<file path="src/rtl/riscv_tag_exception_ctrl.sv">
// DIFT tag-violation trap controller: captures the first violating EX instruction and raises a trap request.
// Optional macro DIFT_EXC_COUNTER_EN adds a saturating 16-bit violation counter.
module riscv_tag_exception_ctrl (
  input  logic        clk,
  input  logic        rst_n,
  input  logic        ex_valid_i,
  input  logic        exception_i_tag,
  input  logic        check_s1_i_tag,
  input  logic        check_s2_i_tag,
  input  logic        check_d_i_tag,
  input  logic        operand_a_i_tag,
  input  logic        operand_b_i_tag,
  input  logic        result_i_tag,
  input  logic [31:0] pc_ex_i,
  input  logic [31:0] instr_ex_i,
  input  logic        tag_trap_ack_i,
  input  logic        tag_clear_i,
  output logic        tag_trap_req_o,
  output logic [31:0] tag_trap_pc_o,
  output logic [31:0] tag_trap_instr_o,
  output logic [2:0]  tag_trap_cause_o,
  output logic        halt_ex_o,
  output logic        tag_overflow_o,
  output logic [15:0] tag_exc_count_o
);

  typedef enum logic [1:0] {
    IDLE = 2'd0,
    REQ  = 2'd1,
    HELD = 2'd2
  } state_t;

  state_t state, state_next;

  logic       violation;
  logic       capture;
  logic [2:0] cause;

  assign violation = ex_valid_i & exception_i_tag;
  assign capture   = (state == IDLE) & violation;
  assign cause     = {check_d_i_tag  & result_i_tag,
                      check_s2_i_tag & operand_b_i_tag,
                      check_s1_i_tag & operand_a_i_tag};

  // NOTE: sequential state uses non-blocking assignments so every flop samples pre-edge values.
  always_ff @(posedge clk or negedge rst_n) begin
    if (!rst_n) state <= IDLE;
    else        state <= state_next;
  end

  // NOTE: every combinational output gets a default first so no path can infer a latch.
  always_comb begin
    state_next     = state;
    tag_trap_req_o = 1'b0;
    halt_ex_o      = 1'b0;
    unique case (state)
      IDLE: if (violation) state_next = REQ;
      REQ: begin
        tag_trap_req_o = 1'b1;
        halt_ex_o      = 1'b1;
        // A clear arriving with the ack is dropped; ack alone decides the exit.
        if (tag_trap_ack_i) state_next = HELD;
      end
      HELD: if (tag_clear_i) state_next = IDLE;
      default: state_next = IDLE;
    endcase
  end

  // NOTE: the record is reset explicitly because its outputs are architecturally visible as zero after reset.
  always_ff @(posedge clk or negedge rst_n) begin
    if (!rst_n) begin
      tag_trap_pc_o    <= '0;
      tag_trap_instr_o <= '0;
      tag_trap_cause_o <= '0;
    end else if (capture) begin
      tag_trap_pc_o    <= pc_ex_i;
      tag_trap_instr_o <= instr_ex_i;
      tag_trap_cause_o <= cause;
    end
  end

  // Clear in HELD wins over a coincident violation, which is then simply lost.
  always_ff @(posedge clk or negedge rst_n) begin
    if (!rst_n)                                tag_overflow_o <= 1'b0;
    else if (state == HELD && tag_clear_i)     tag_overflow_o <= 1'b0;
    else if (state != IDLE && violation)       tag_overflow_o <= 1'b1;
  end

`ifdef DIFT_EXC_COUNTER_EN
  logic [15:0] exc_count;

  always_ff @(posedge clk or negedge rst_n) begin
    if (!rst_n)                                exc_count <= '0;
    else if (violation && exc_count != 16'hFFFF) exc_count <= exc_count + 16'd1;
  end

  assign tag_exc_count_o = exc_count;
`else
  assign tag_exc_count_o = '0;
`endif

endmodule
</file>
<file path="config.mk">
export PLATFORM = asap7
export DESIGN_NAME = riscv_tag_exception_ctrl
export DESIGN_NICKNAME = d
export VERILOG_FILES = /design/src/rtl/riscv_tag_exception_ctrl.sv
export SDC_FILE = /design/constraint.sdc
export NUM_CORES = 1
export LEC_CHECK = 0
export ABC_AREA = 1
export BUFFER_PORTS_ARGS = -buffer_cell BUFx2_ASAP7_75t_R
export CORE_AREA = 1 1 10.6 11.7
export CORNER = TC
export DETAILED_ROUTE_END_ITERATION = 10
export DIE_AREA = 0 0 11.6 12.7
export PLACE_DENSITY = 0.95
export SETUP_SLACK_MARGIN = 30.0
export SYNTH_ARGS = -nofsm -noshare
export SYNTH_HDL_FRONTEND = slang
export SYNTH_SLANG_ARGS = --single-unit
</file>
<file path="constraint.sdc">
# times in ps, capacitances in fF
create_clock -name clk -period 509 [get_ports clk]
set_clock_uncertainty 10 [all_clocks]
set_input_delay 25.45 -clock clk [delete_from_list [all_inputs] [get_ports clk]]
set_output_delay 25.45 -clock clk [all_outputs]
set_load 1 [all_outputs]
</file>
==> out/results.tsv, run 1 <==
metric	value	unit
power_density	7690	nW/um2
vias	5172	
maxSlewHeadroom	44.8	%
synth_xor_area_share	0	%
final_common_cell	BUFx2	
cts_buffer_depth	2	
startpoint	state[0]	
rr_startpoint	state[0]	
cp_data_arrival_time	386	ps
final_cell_mix	375 x BUFx2, 135 x INVx1, 135 x OAI21x1, 70 x DFFASRHQNx1, 70 x TIEHIx1	
rsz0062_at_grt	false	
placed_cell_area	66.7	um2
cts-root-buf	BUFx2	
area_growth	59.4	%
die_w	11.6	um
firstDrtPassIters	4	
grt_pass1_wl	2150	um
start_util	52.4	%
setup_viol	0	
maxSlewViolCount	0	
placeableCoreArea	101	um2
dr_wl_m4	204	um
cap_violations	0	
worstSetupPathType	register to register	
grt_max_degree	69	
stdcell_area	84.0	um2
synth_fa_ha_area_share	0	%
num-nets-final	895	
via_per_inst	5.75	
worst_slew_pin_slew	177	ps
ys_types	15	
hold_path.startpoint	instr_ex_i[16]	
ys_ff_latch	70	
cts_resized	0	
cts_buffers	9	
diodes	0	
cts_hold_buf	138	
synth-compound-area-share	30.1	%
start_kind	register	
ys_seq_area_share	50.3	%
final.setup.tns	0	ps
synth_cells	395	
critPathRequiredTime	559	ps
grt_overflow	0	
worstSkewPairLatency	62	ps
port_buffers	145	
drt_iter0_markers	79	
wl_m3	841	um
drt-m2-wl	459	um
finalCritPeriodShare	66.0	%
worstHoldPathType	primary input to register	
wl_per_cell	1.75	um
drc	0	
final_layout_size_suffix_gt1_share	46.7	%
end_kind	register	
die_y	12.7	um
path_clk_slew	32	ps
fin_util	83.5	%
clock-sinks	70	
h-tree-depth	3	
synth_comb_area_leader	compound AO/OA/AOI/OAI gates	
leakage	55.1	nW
hpwl	815	um
fmax	2.98	GHz
io_pins	162	
avgSynthCellArea	0.134	um2
track_usage	11.3	%
finalPower	0.646	mW
outcome	complete, no violations	
gp_congestion	0.554	
grt_pass1_vias	4537	
hold_viol	0	
postCtsSetupBuffers	0	
drt_wl_total	1580	um
yosys_warnings	1	
postRouteAntennaNets	0	
cts_tree	built	
crit_fanout	44	
ir_worst_vdd	3.06	mV
fin_crit	336	ps
num_rows	39	
syn_area	52.7	um2
synth_simple_gate_area_share	2.38	%
dieArea	147	um2
==> cell type report <==
cell class                      instances  area [um2]
Tap cell                               78        2.27
Multi-Input combinational cell        149        17.1
Tie cell                               86        3.76
Inverter                              135        5.90
Clock buffer                           14        1.39
Sequential cell                        70        26.5
Timing Repair Buffer                  368        27.1
Fill cell                             359        16.6
==> through the flow <==
stage | hold WS [ps] | std cells | worst slack (ps)
6_report | 12.5 | 900 | 173
5_1_grt | 7.36 | 900 | 169
4_1_cts | -35.5 | 819 | 196
3_5_place_dp | 31.5 | 667 | 205
3_3_place_gp | 30.2 | 667 | 214
2_1_floorplan | -5.71 | 479 | 286
==> per-layer routing <==
layer  up-vias  GRT usage [%]
M7           -              0
M6           0              0
M5           2           4.79
M4          85           4.16
M3         479           23.9
M2        2696           22.9
M1        1910              -
==> cells by family after synthesis <==
group | Yosys count
AND/OR/NAND/NOR | 13
flip-flops | 70
other | 2
buffers and inverters | 174
AO/OA/AOI/OAI | 136
==> worst max-delay path, stage by stage (launching register included) <==
cell	delay, ps
DFFASRHQNx1	89
NAND2x2	23
INVx1	16
NAND2x2	66
BUFx6f	56
OAI21x1	20
BUFx2	23
==> flip-flops by register name (all words and copies together), names as in the netlist <==
register and flops:
tag_trap_instr_o 32, tag_trap_cause_o 3, tag_trap_pc_o 32, tag_overflow_o 1, state 2
==> synth_stat cells <==
cell	n	area, um2
INVx1	135	5.90
OAI21x1	135	15.7
DFFASRHQNx1	70	26.5
BUFx2	32	2.33
NAND2x1	7	0.612
BUFx3	4	0.350
BUFx6f	2	0.292
NAND2x2	2	0.292
NOR2x1	2	0.175
AND3x1	1	0.0875
AOI21x1	1	0.117
BUFx4f	1	0.117
OR3x1	1	0.0875
TIEHIx1	1	0.0437
TIELOx1	1	0.0437
==> report_power, final <==
part           internal, mW  switching, mW  total [mW]
registers             0.219         0.0189       0.238
logic                 0.126          0.185       0.311
clock network        0.0444         0.0528      0.0972
total                 0.389          0.257       0.646
==> path summary, 6_finish.rpt <==
| kind | to | slack [ps] | depth (start not counted) |
|---|---|---|---|
| setup / recovery | tag_trap_cause_o[1] | 173 | 6 |
| hold / removal | tag_trap_instr_o[16] | 12 | 6 |
| setup reg to reg | tag_trap_cause_o[1] | 173 | 6 |
| hold reg to reg | tag_trap_pc_o[15] | 54 | 3 |
| max in group asynchronous | tag_trap_pc_o[7] | 423 | 4 |
| min in group asynchronous | tag_trap_pc_o[11] | 17 | 4 |
No activity file was read; power rests on OpenSTA's default activity.
==> inputs of run 2 (changes only) <==
- CORE_AREA: 1 1 10.6 11.7 -> 1 1 10.9 12.1
- DIE_AREA: 0 0 11.6 12.7 -> 0 0 11.9 13.1
- PLACE_DENSITY: 0.95 -> 0.91
- clock period: 509 -> 330 ps (I/O delays scaled with it)
==> run 2 against run 1 <==
Worst setup slack got worse by 120 ps; core utilization decreased by 3.6 points; final cell count is 0.56% higher; hold slack worse by 9.5 ps; combinational power up 54%; via count fell by 2.0%; total power up 58%; critical path depth shrank 1; register-to-register slack lost 120 ps; flip-flop and latch count did not move.
==> out/results.tsv, run 2 (synthesis results as in run 1) <==
metric	value	unit	change
timing.rr.end	tag_trap_cause_o[0]		
worst-path-buf-inv	2		-1
leakage	56.4	nW	+2.4%
final_layout_size_suffix_gt1_share	46.9	%	+0.19 points
rr_startpoint	state[0]		
fin_util	79.9	%	-3.6 points
power_density	12000	nW/um2	+56%
final_cell_mix	366 x BUFx2, 135 x INVx1, 135 x OAI21x1, 70 x DFFASRHQNx1, 70 x TIEHIx1		
drt_wl_total	1540	um	-2.5%
wl_per_cell	1.70	um	-3.0%
cts_tree	built		
wl_m3	812	um	-3.4%
h-tree-depth	3		unchanged
fillers	387		+7.8%
cts_buffers	9		unchanged
clock-sinks	70		unchanged
diodes	0		unchanged
path_clk_slew	21	ps	-12 ps
hpwl	848	um	+4.1%
hold_viol	0		unchanged
cap_violations	0		unchanged
ir_worst_vdd	6.05	mV	+98%
maxSlewHeadroom	46.7	%	+1.9 points
highest_layer	M5		
crit_family	buffers and inverters		
holdPathEnd	state[1]		
final.setup.tns	0	ps	unchanged
num_rows	40		+2.6%
end_kind	register		
worst_slew_pin_slew	171	ps	-6.21 ps
gp_congestion	0.543		-2.0%
crit_chain	NAND2x2, BUFx6f, OAI21x1, OAI21x1, BUFx2		
reg2regPathDepth	5		-1
fin_crit	273	ps	-63.2 ps
setup_viol	0		unchanged
port_buffers	145		unchanged
postRouteAntennaNets	0		unchanged
die_w	11.9	um	+2.6%
die_y	13.1	um	+3.1%
hold_path.startpoint	tag_clear_i		
dr_wl_m4	198	um	-2.9%
place_inst	672		+0.75%
reg_top3	tag_trap_instr_o x32, tag_trap_pc_o x32, tag_trap_cause_o x3		
io_pins	162		unchanged
grt_max_degree	69		unchanged
via_per_inst	5.60		-2.6%
start_kind	register		
cts-root-buf	BUFx4		
worstHoldPathType	primary input to register		
grt_pass1_wl	2080	um	-3.7%
critPathRequiredTime	366	ps	-194 ps
drt-m2-wl	450	um	-2.0%
worstSetupPathType	register to register		
finalPower	1.02	mW	+58%
start_util	49.7	%	-2.7 points
worstSkewPairLatency	61	ps	about the same
grt_pass1_vias	4554		+0.37%
drt_iter0_markers	100		+27%
postCtsSetupBuffers	0		unchanged
outcome	complete, no violations		
crit_fanout	68		+55%
stdcell_count	905		+0.56%
rsz0062_at_grt	false		
drc	0		unchanged
maxSlewViolCount	0		unchanged
firstDrtPassIters	6		+2
num-nets-final	898		+0.34%
crit_cells	5		-1
grt_overflow	0		unchanged
crit_path_top_delay_cell	DFFASRHQNx1		
vias	5068		-2.0%
finalCritPeriodShare	82.6	%	+17 points
r2r_setup_slack	57	ps	-116 ps
dieArea	156	um2	+5.8%
placeableCoreArea	106	um2	+5.5%
crit_top_cell	OAI21x1		
area_growth	60.8	%	
critPathMaxStageDelay	85	ps	-5 ps
cp_data_arrival_time	308	ps	-78 ps
fmax	3.67	GHz	+23%
cts_buffer_depth	2		unchanged
track_usage	10.5	%	-0.81 points
final_common_cell	BUFx2		
holdPathStages	5		-1
-- run 2: cell count changes in the layout (fill, tap and decap cells not counted), sizes merged --
cell and delta:
BUF +3
-- run 2: power by group --
part | total (mW) | switching (mW) | internal [mW] | leakage (nW)
Combinational | 0.480 | 0.283 | 0.196 | 42.6
Clock | 0.171 | 0.0809 | 0.0902 | 2.06
Sequential | 0.368 | 0.0285 | 0.339 | 11.8
Total | 1.02 | 0.393 | 0.625 | 56.4
-- run 2: layer usage --
metal | GRT usage, % | vias up
M7 | 0 | -
M2 | 21.1 | 2631
M1 | - | 1916
M6 | 0 | 0
M4 | 5.06 | 87
M3 | 21.9 | 434
M5 | 3.80 | 0
-- run 2: per-stage QoR --
stage	setup slack, ps	hold slack [ps]	instance area [um2]
3_5_place_dp	70.6	22.0	67.2
3_3_place_gp	76.2	21.3	67.2
5_1_grt	51.1	2.04	84.8
6_report	57.3	3.04	84.8
2_1_floorplan	107	-14.7	56.4
4_1_cts	65.3	-38.6	78.9
-- run 2: cell type report --
class	instances	area (um2)	share of cell area, %
clock buffer	14	1.65	1.94
inverter	135	5.90	6.96
multi-input combinational	149	17.1	20.2
sequential	70	26.5	31.3
tap	80	2.33	2.75
tie	86	3.76	4.44
timing repair buffer	371	27.5	32.4
-- run 2: tightest hold or removal path, delay by kind of cell --
kind / cells / cell delay (ps)
compound gates: 1 / 8
buf+inv: 4 / 65
-- run 2: how the worst max path moves through the flow --
stage                        start              endpoint  slack (ps)
after CTS                 state[0]  tag_trap_instr_o[25]          65
after floorplan           state[0]  tag_trap_instr_o[25]         107
after detailed placement  state[0]  tag_trap_instr_o[25]          71
final                     state[0]   tag_trap_cause_o[0]          57
after global placement    state[0]  tag_trap_instr_o[30]          76
after global routing      state[0]   tag_trap_cause_o[1]          51
-- run 2: repair_timing --
action	in CTS	in global routing
hold buffers	138	81
endpoints found under the hold margin	104	59
gates resized for setup	0	0
==> inputs of run 3 (changes only) <==
- clock period: 330 -> 260 ps (I/O delays scaled with it)
==> run 3 against run 2 <==
Worst setup slack got worse by 29 ps; clock power grew 32%; sequential power grew 26%; critical path depth is 1 higher; maximum frequency rose by 18%; flip-flop and latch count stayed put; final cell count up 0.22%; non-clock buffer count grew 1; global-route usage up 0.41 points; register-to-register slack got worse by 29 ps; hold slack worse by 0.99 ps.
==> out/results.tsv, run 3 (synthesis results as in run 1) <==
metric	value	unit	change
diodes	0		unchanged
track_usage	10.9	%	+0.41 points
finalPower	1.31	mW	+29%
swShare	38.4	%	-0.12 points
cts_tree	built		
gp_congestion	0.543		about the same
fin_crit	232	ps	-41.2 ps
cts-root-buf	BUFx4		
worstHoldPathType	primary input to register		
leakage	57.5	nW	+1.9%
port_buffers	145		unchanged
start_kind	register		
num_rows	40		unchanged
comb_power_share	47.3	%	+0.2 points
firstDrtPassIters	4		-2
via_per_inst	5.78		+3.2%
dieArea	156	um2	unchanged
die_y	13.1	um	unchanged
reg2regPathDepth	6		+1
rsz0062_at_grt	true		
setup_viol	0		unchanged
worstSkewPairLatency	61	ps	about the same
p_int	0.806	mW	+29%
grt_max_degree	71		+2.9%
finalCritPeriodShare	89.1	%	+6.4 points
area_growth	62.0	%	
start_util	49.7	%	unchanged
cp_data_arrival_time	263	ps	-45 ps
final.setup.tns	0	ps	unchanged
drt_iter0_markers	50		-50%
holdPathStages	5		unchanged
num-nets-final	899		+0.11%
cts_buffers	9		unchanged
final_layout_size_suffix_gt1_share	47.2	%	+0.25 points
power_density	15300	nW/um2	+28%
io_pins	162		unchanged
grt_pass1_wl	2180	um	+4.8%
hpwl	825	um	-2.8%
power.share.sequential	35.5	%	-0.6 points
clock-sinks	70		unchanged
worst_slew_pin_slew	137	ps	-34.0 ps
wl_per_cell	1.74	um	+2.0%
hold_viol	0		unchanged
outcome	complete, no violations		
end_kind	register		
critPathRequiredTime	291	ps	-74 ps
ir_worst_vdd	6.62	mV	+9.6%
die_w	11.9	um	unchanged
grt_pass1_vias	4827		+6.0%
drc	0		unchanged
final_common_cell	BUFx2		
cts_buffer_depth	2		unchanged
grt_overflow	0		unchanged
path_clk_slew	21	ps	about the same
p_switching	0.504	mW	+28%
maxSlewHeadroom	57.3	%	+11 points
drt_wl_total	1570	um	+2.3%
maxSlewViolCount	0		unchanged
placeableCoreArea	106	um2	unchanged
postRouteAntennaNets	0		unchanged
reg_top3	tag_trap_instr_o x32, tag_trap_pc_o x32, tag_trap_cause_o x3		
pwr-share-clk	17.2	%	+0.4 points
vias	5241		+3.4%
h-tree-depth	3		unchanged
final_cell_mix	366 x BUFx2, 135 x OAI21x1, 134 x INVx1, 70 x DFFASRHQNx1, 70 x TIEHIx1		
cap_violations	0		unchanged
fin_util	80.5	%	+0.59 points
worstSetupPathType	register to register		
crit_fanout	35		-49%
fmax	4.32	GHz	+18%
run 3: routing by layer:
| metal | track usage, % | routed length [um] |
|---|---|---|
| M5 | 5.31 | 96 |
| M2 | 20.8 | 438 |
| M6 | 0 | 0 |
| M3 | 23.2 | 832 |
| M4 | 4.46 | 207 |
| M7 | 0 | 0 |
run 3: worst paths after layout:
path	from	end	slack (ps)
max	state[1]	tag_trap_instr_o[15]	28
min	tag_clear_i	state[1]	2
max reg2reg	state[1]	tag_trap_instr_o[15]	28
min reg2reg	tag_trap_instr_o[26]	tag_trap_instr_o[26]	56
max in group asynchronous	rst_n	tag_trap_instr_o[10]	165
min in group asynchronous	rst_n	tag_trap_instr_o[16]	7
run 3: timing repair:
action / CTS / global route
endpoints found under the hold margin: 140 / 95
setup endpoints to repair: 2 / 48
setup buffers: 2 / 0
pin swaps: 1 / 1
hold buffers: 138 / 81
resized for setup: 1 / 6
run 3: critical path, stage by stage, from the launching register on:
cell and delay, ps:
DFFASRHQNx1 65, BUFx3 25, NAND2x2 12, INVx1 15, NAND2x2 16, BUFx12f 26
OAI21x1 22
run 3: through the flow:
stage	worst slack (ps)	hold WS (ps)	cell area, um2	std cells
5_1_grt	25.0	1.08	85.4	907
3_5_place_dp	26.6	18.5	67.2	671
4_1_cts	36.9	-42.5	79.2	826
3_3_place_gp	29.6	17.7	67.2	671
6_report	28.4	2.05	85.4	907
2_1_floorplan	36.5	-18.2	56.4	479
run 3: final cells by class:
class | count | area [um2]
Sequential cell | 70 | 26.5
Multi-Input combinational cell | 149 | 17.1
Tap cell | 80 | 2.33
Fill cell | 377 | 20.7
Clock buffer | 15 | 1.76
Timing Repair Buffer | 372 | 28.0
Tie cell | 86 | 3.76
Inverter | 135 | 5.92
run 3: power by group through the flow:
| stage | clock, mW | combinational [mW] | sequential, mW |
|---|---|---|---|
| after detailed placement | 0 | 0.538 | 0.473 |
| final | 0.225 | 0.619 | 0.465 |
| after global routing | 0.235 | 0.652 | 0.469 |
| after global placement | 0 | 0.528 | 0.470 |
| after floorplan | 0 | 0.373 | 0.466 |
| after CTS | 0.225 | 0.580 | 0.463 |
